### src/rtl/distance_pulse_gen.sv
// distance_pulse_gen
// Turns a raw wheel-revolution sensor into one clean ten_meter_pulse per
// 10 m travelled. The chain is: synchronizer, debouncer, revolution tick,
// revolution counter, then a pulse shaper FSM with a small backlog counter.
// Optional feature macro: DIST_PULSE_WAIT_DETECT_EN adds the idle timer that
// drives wait_en. Without the macro, wait_en is tied low.
module distance_pulse_gen #(
  parameter int DEBOUNCE_CYCLES = 16,
  parameter int PULSE_WIDTH     = 4,
  parameter int WAIT_TIMEOUT    = 1000000
) (
  input  logic       clk,
  input  logic       rst_n,
  input  logic       en,
  input  logic       wheel_in,
  input  logic [7:0] pulses_per_10m,
  output logic       ten_meter_pulse,
  output logic       wait_en
);

  localparam int DEB_W = (DEBOUNCE_CYCLES > 1) ? $clog2(DEBOUNCE_CYCLES) : 1;
  localparam int PW_W  = (PULSE_WIDTH > 1) ? $clog2(PULSE_WIDTH) : 1;
  localparam logic [DEB_W-1:0] DEB_LAST = DEB_W'(DEBOUNCE_CYCLES - 1);
  localparam logic [PW_W-1:0]  PW_LAST  = PW_W'(PULSE_WIDTH - 1);

  typedef enum logic [1:0] {IDLE, HIGH, GAP} state_t;

  logic             sync1_q, sync2_q;
  logic             deb_level_q, deb_level_d;
  logic [DEB_W-1:0] deb_cnt_q, deb_cnt_d;
  logic             rev_tick_q, rev_tick_d;
  logic [7:0]       rev_cnt_q, rev_cnt_d;
  logic [7:0]       n_minus1;
  logic             fire;
  state_t           state_q, state_d;
  logic [PW_W-1:0]  ph_cnt_q, ph_cnt_d;
  logic             pend_dec;
  logic             queue_fire;
  logic [2:0]       pend_q, pend_d;
  logic             pulse_q, pulse_d;

  // Debouncer: accept a new level only after an unbroken run of differing samples
  always_comb begin
    deb_level_d = deb_level_q;
    deb_cnt_d   = '0;
    rev_tick_d  = 1'b0;
    if (sync2_q != deb_level_q) begin
      if (deb_cnt_q == DEB_LAST) begin
        deb_level_d = sync2_q;
        rev_tick_d  = sync2_q;
      end else begin
        deb_cnt_d = deb_cnt_q + DEB_W'(1);
      end
    end
  end

  // Revolution counter: ">=" compare so lowering pulses_per_10m mid-count never wraps
  always_comb begin
    n_minus1  = (pulses_per_10m == 8'd0) ? 8'd0 : pulses_per_10m - 8'd1;
    rev_cnt_d = rev_cnt_q;
    fire      = 1'b0;
    if (!en) begin
      rev_cnt_d = '0;
    end else if (rev_tick_q) begin
      if (rev_cnt_q >= n_minus1) begin
        rev_cnt_d = '0;
        fire      = 1'b1;
      end else begin
        rev_cnt_d = rev_cnt_q + 8'd1;
      end
    end
  end

  // Pulse shaper FSM: HIGH and GAP each last PULSE_WIDTH cycles; new work only while en
  always_comb begin
    state_d  = state_q;
    ph_cnt_d = ph_cnt_q;
    pend_dec = 1'b0;
    unique case (state_q)
      IDLE: begin
        if (en && (fire || (pend_q != 3'd0))) begin
          state_d  = HIGH;
          ph_cnt_d = '0;
          pend_dec = (pend_q != 3'd0);
        end
      end
      HIGH: begin
        if (ph_cnt_q == PW_LAST) begin
          state_d  = GAP;
          ph_cnt_d = '0;
        end else begin
          ph_cnt_d = ph_cnt_q + PW_W'(1);
        end
      end
      GAP: begin
        if (ph_cnt_q == PW_LAST) begin
          state_d  = IDLE;
          ph_cnt_d = '0;
        end else begin
          ph_cnt_d = ph_cnt_q + PW_W'(1);
        end
      end
      default: begin
        state_d  = IDLE;
        ph_cnt_d = '0;
      end
    endcase
    pulse_d = (state_d == HIGH);
  end

  // Backlog of fires that could not start immediately; saturates at 7
  always_comb begin
    pend_d     = pend_q;
    queue_fire = fire && ((state_q != IDLE) || (pend_q != 3'd0));
    if (!en) begin
      pend_d = '0;
    end else if (queue_fire && !pend_dec) begin
      if (pend_q != 3'd7) pend_d = pend_q + 3'd1;
    end else if (pend_dec && !queue_fire) begin
      pend_d = pend_q - 3'd1;
    end
  end

  // Main state registers; reset aborts any pulse and drops the backlog
  always_ff @(posedge clk or negedge rst_n) begin
    if (!rst_n) begin
      sync1_q     <= 1'b0;
      sync2_q     <= 1'b0;
      deb_level_q <= 1'b0;
      deb_cnt_q   <= '0;
      rev_tick_q  <= 1'b0;
      rev_cnt_q   <= '0;
      state_q     <= IDLE;
      ph_cnt_q    <= '0;
      pend_q      <= '0;
      pulse_q     <= 1'b0;
    end else begin
      sync1_q     <= wheel_in;
      sync2_q     <= sync1_q;
      deb_level_q <= deb_level_d;
      deb_cnt_q   <= deb_cnt_d;
      rev_tick_q  <= rev_tick_d;
      rev_cnt_q   <= rev_cnt_d;
      state_q     <= state_d;
      ph_cnt_q    <= ph_cnt_d;
      pend_q      <= pend_d;
      pulse_q     <= pulse_d;
    end
  end

  assign ten_meter_pulse = pulse_q;

`ifdef DIST_PULSE_WAIT_DETECT_EN
  localparam int TMR_W = $clog2(WAIT_TIMEOUT + 1);
  localparam logic [TMR_W-1:0] TMR_MAX = TMR_W'(WAIT_TIMEOUT);

  logic [TMR_W-1:0] timer_q, timer_d;
  logic             wait_q, wait_d;

  // Idle timer: restarts on every revolution, saturates at the timeout
  always_comb begin
    timer_d = timer_q;
    wait_d  = 1'b0;
    if (!en || rev_tick_q) begin
      timer_d = '0;
    end else begin
      if (timer_q != TMR_MAX) timer_d = timer_q + TMR_W'(1);
      wait_d = (timer_q == TMR_MAX);
    end
  end

  // Idle timer and vehicle-stopped flag registers
  always_ff @(posedge clk or negedge rst_n) begin
    if (!rst_n) begin
      timer_q <= '0;
      wait_q  <= 1'b0;
    end else begin
      timer_q <= timer_d;
      wait_q  <= wait_d;
    end
  end

  assign wait_en = wait_q;
`else
  assign wait_en = 1'b0;
`endif

endmodule
### config.mk
export PLATFORM = asap7
export DESIGN_NAME = distance_pulse_gen
export DESIGN_NICKNAME = d
export VERILOG_FILES = /design/src/rtl/distance_pulse_gen.sv
export SDC_FILE = /design/constraint.sdc
export NUM_CORES = 1
export LEC_CHECK = 0
export BUFFER_PORTS_ARGS = -buffer_cell BUFx2_ASAP7_75t_R
export CAP_MARGIN = 10
export CELL_PAD_IN_SITES_DETAIL_PLACEMENT = 0
export CELL_PAD_IN_SITES_GLOBAL_PLACEMENT = 1
export CORE_UTILIZATION = 39
export CORNER = TC
export DETAILED_ROUTE_END_ITERATION = 12
export GPL_ROUTABILITY_DRIVEN = 0
export HOLD_SLACK_MARGIN = 8.0
export PLACE_DENSITY_LB_ADDON = 0.12
export REMOVE_ABC_BUFFERS = 1
export SLEW_MARGIN = 15
export SYNTH_ARGS = -nofsm -noshare
export SYNTH_HDL_FRONTEND = slang
export SYNTH_SLANG_ARGS = --single-unit
### constraint.sdc
# times in ps, capacitances in fF
create_clock -name clk -period 710 [get_ports clk]
set_input_delay 142 -clock clk [delete_from_list [all_inputs] [get_ports clk]]
set_output_delay 142 -clock clk [all_outputs]
set_load 1 [all_outputs]
==> flow_metrics.env <==
export IMPL_status="finished, final reports clean"
export IMPL_track_usage_pct=5.56
export IMPL_die_w_um=9.63
export IMPL_io_buffers=12
export IMPL_skew_ps=4.43
export IMPL_cts_sinks=23
export IMPL_fin_crit_sh_pct=58.7
export IMPL_synth_comb_area_leader="simple AND/OR/NAND/NOR gates"
export IMPL_hp_class="register to register"
export IMPL_layout_drive_gt1_share_pct=29.1
export IMPL_peakVddDrop_v=0.000833
export IMPL_reg2reg_from="rev_cnt_q[3]$_DFFE_PN0P_"
export IMPL_antenna_cells=0
export IMPL_postCtsSetupRepairBufs=0
export IMPL_dr_total_vias=1573
export IMPL_grtUsagem2_pct=12.6
export IMPL_ctsHoldBuffers=0
export IMPL_synth_area_leaders="DFFASRHQNx1 38%, AND3x1 8.1%, XOR2x2 5.7%"
export IMPL_place_hpwl_um=305
export IMPL_routed_wl_um=399
export IMPL_crit_arrival_ps=445
export IMPL_r2r_end="pend_q[0]$_DFFE_PN0P_"
export IMPL_gr_usage_m3_pct=11.4
export IMPL_grt_max_degree=24
export IMPL_initial_core_util_pct=41.2
export IMPL_fill_cells=318
export IMPL_power_density_nw_per_um2=3690
export IMPL_wl_per_cell_um=1.60
export IMPL_rsz0062_at_grt="false"
export IMPL_drc=0
export IMPL_max_slew_margin_pct=67.6
export IMPL_critical_path_endpoint_type="register"
export IMPL_cp_max_fo=7
export IMPL_cts_tree="built"
export IMPL_yosysTopAreaCell="DFFASRHQNx1"
export IMPL_max_stage_delay_ps=69
export IMPL_synth_xor_area_share_pct=7.07
export IMPL_die_area_um2=92.7
export IMPL_grt_remaining_overflow=0
export IMPL_cts_path_max_buffers=2
export IMPL_postSynthAreaPerCell_um2=0.140
export IMPL_instances_no_fill=250
export IMPL_path_class="primary input to register"
export IMPL_clkLatencyLatePin_ps=48
export IMPL_synth_top_area_share_pct=38.4
export IMPL_synthCells=162
export IMPL_grt_first_pass_wirelength_um=654
export IMPL_synth_compound_area_share_pct=20.1
export IMPL_cts_buffers=3
export IMPL_clock_fmax_ghz=2.40
export IMPL_ys_seq_area_share_pct=38.4
export IMPL_grtUsagem4_pct=1.27
export IMPL_p_leak_nw=17.0
export IMPL_rrSetupSlack_ps=345
export IMPL_netlist_area_um2=22.7
export IMPL_min_period_ps=417
export IMPL_drtIter0Drc=16
export IMPL_postRouteAntennaNets=0
export IMPL_ys_ff_latch=23
export IMPL_dp_cells=246
export IMPL_routed_via_density=6.29
export IMPL_grt_pass1_vias=1442
export IMPL_finalHoldViolCount=0
export IMPL_setup_viol=0
export IMPL_synth_adder_area_share_pct=0.578
export IMPL_first_pass_iters=3
export IMPL_required_ps=739
export IMPL_cp_start_kind="primary input"
export IMPL_finalSetupTns_ps=0
export IMPL_cp_cell_sequence="BUFx2 > OR5x2 > OA21x2 > OA21x2 > AOI221x1 > NAND2x1 > OA21x2 > OR5x1 > AOI22x1"
export IMPL_cpMostUsedCell="OA21x2"
export IMPL_layout_nets=209
export IMPL_yosysWarningCount=1
export IMPL_die_y_um=9.63
export IMPL_crit_slowest_cell="OR5x2"
export IMPL_finalPower_uw=96.3
export IMPL_worst_slew_pin_slew_ps=104
export IMPL_whs_path_depth=1
export IMPL_htree_levels=1
export IMPL_reg2reg_depth=7
export IMPL_maxCapViolations=0
export IMPL_core_area_um2=55.1
export IMPL_whs_ps=43.1
export IMPL_finalMaxSlewViolations=0
export IMPL_synthSimpleGateAreaFrac_pct=28.9
export IMPL_placementRows=27
export IMPL_grt_busiest_layer="M2"
export IMPL_finish_utilization_pct=47.3
export IMPL_io_pins=14
export IMPL_clk_pin_slew_ps=37
export IMPL_syn2layout_area_growth_pct=14.8
export IMPL_cts_resized=0
export IMPL_worstHoldStart="sync1_q$_DFF_PN0_"
export IMPL_ys_types=39
export IMPL_hold_end="sync2_q$_DFF_PN0_"
export IMPL_clockRootBuffer="BUFx2"
export IMPL_final_cell_mix="23 x DFFASRHQNx1, 23 x TIEHIx1, 21 x AND3x1"
==> flip-flops by register name, summed over array words and instances, names as in the netlist <==
register	flops
state_q	2
sync2_q	1
deb_cnt_q	4
pend_q	3
rev_tick_q	1
sync1_q	1
rev_cnt_q	8
ph_cnt_q	2
deb_level_q	1
==> per-layer routing <==
layer,vias to the layer above,wire [um]
M7,-,0
M6,0,0
M5,0,10
M4,11,24
M3,64,203
M2,880,160
M1,618,-
==> Yosys cell counts <==
library cell and instances:
BUFx2 3, BUFx5 1, AOI221x1 1, MAJx2 1, AOI211x1 2, OAI21x1 3
NOR2x1 4, OR2x2 4, NAND2x2 1, OA22x2 1, NOR2x2 1, AOI22x1 1
NOR3x1 1, AND2x4 1, AND2x2 6, OR4x1 2, TIEHIx1 1, XNOR2x2 2
OA21x2 7, NAND3x2 1, OAI22x1 1, AO221x1 3, OA31x2 1, AO21x1 9
DFFASRHQNx1 23, AND3x1 21, AND3x2 1, AO32x1 1, OR3x1 13, AOI21x1 2
AND4x1 2, XOR2x2 8, TIELOx1 1, OR5x2 1, INVx1 16, OR5x1 1
AO22x1 1, OA211x2 5, NAND2x1 8
==> metrics by stage <==
step                cell area, um^2  worst slack, ps
floorplan                      23.3              278
global placement               25.8              244
detailed placement             25.8              240
CTS                            26.1              295
global route                   26.1              287
finish                         26.1              293
==> cell families (layout without fill, tap and decap cells) <==
family,after synthesis,after routing
AO/OA/AOI/OAI,38,38
XOR/XNOR,10,10
adder cells (fa/ha/maj),1,1
buffers and inverters,20,32
flip-flops,23,23
other,2,24
AND/OR/NAND/NOR,68,68
==> layout make-up <==
type                    count  area, um^2  share of cell area (%)
flip-flops and latches     23        8.72                    33.5
clock buffers               4       0.292                    1.12
tie cells                  24        1.05                    4.03
well taps                  54        1.57                    6.04
inverters                  16       0.700                    2.69
repair buffers             12       0.875                    3.36
multi-input cells         117        12.8                    49.3
==> power breakdown <==
group	leakage (nW)	switching, mW	internal [mW]
Combinational	13.2	0.0178	0.0191
Sequential	3.50	0.00957	0.0328
Clock	0.273	0.0113	0.00577
Total	17.0	0.0386	0.0576
==> how the worst max path moves through the flow <==
stage,slack (ps),from,cells past startpoint,end
CTS,295,pulses_per_10m[3],9,pend_q[0]$_DFFE_PN0P_
global route,287,pulses_per_10m[3],9,pend_q[0]$_DFFE_PN0P_
global placement,244,pulses_per_10m[3],9,pend_q[0]$_DFFE_PN0P_
finish,293,pulses_per_10m[3],9,pend_q[0]$_DFFE_PN0P_
detailed placement,240,pulses_per_10m[3],9,pend_q[0]$_DFFE_PN0P_
floorplan,278,pulses_per_10m[4],8,pend_q[0]$_DFFE_PN0P_
==> critical path, delay by kind of cell <==
kind / cells / cell delay (ps)
buffers and inverters: 1 / 22
AOI/OAI and AO/OA: 5 / 135
and+or+nand+nor: 3 / 144
Note: power is estimated with default switching activity, not from simulation.
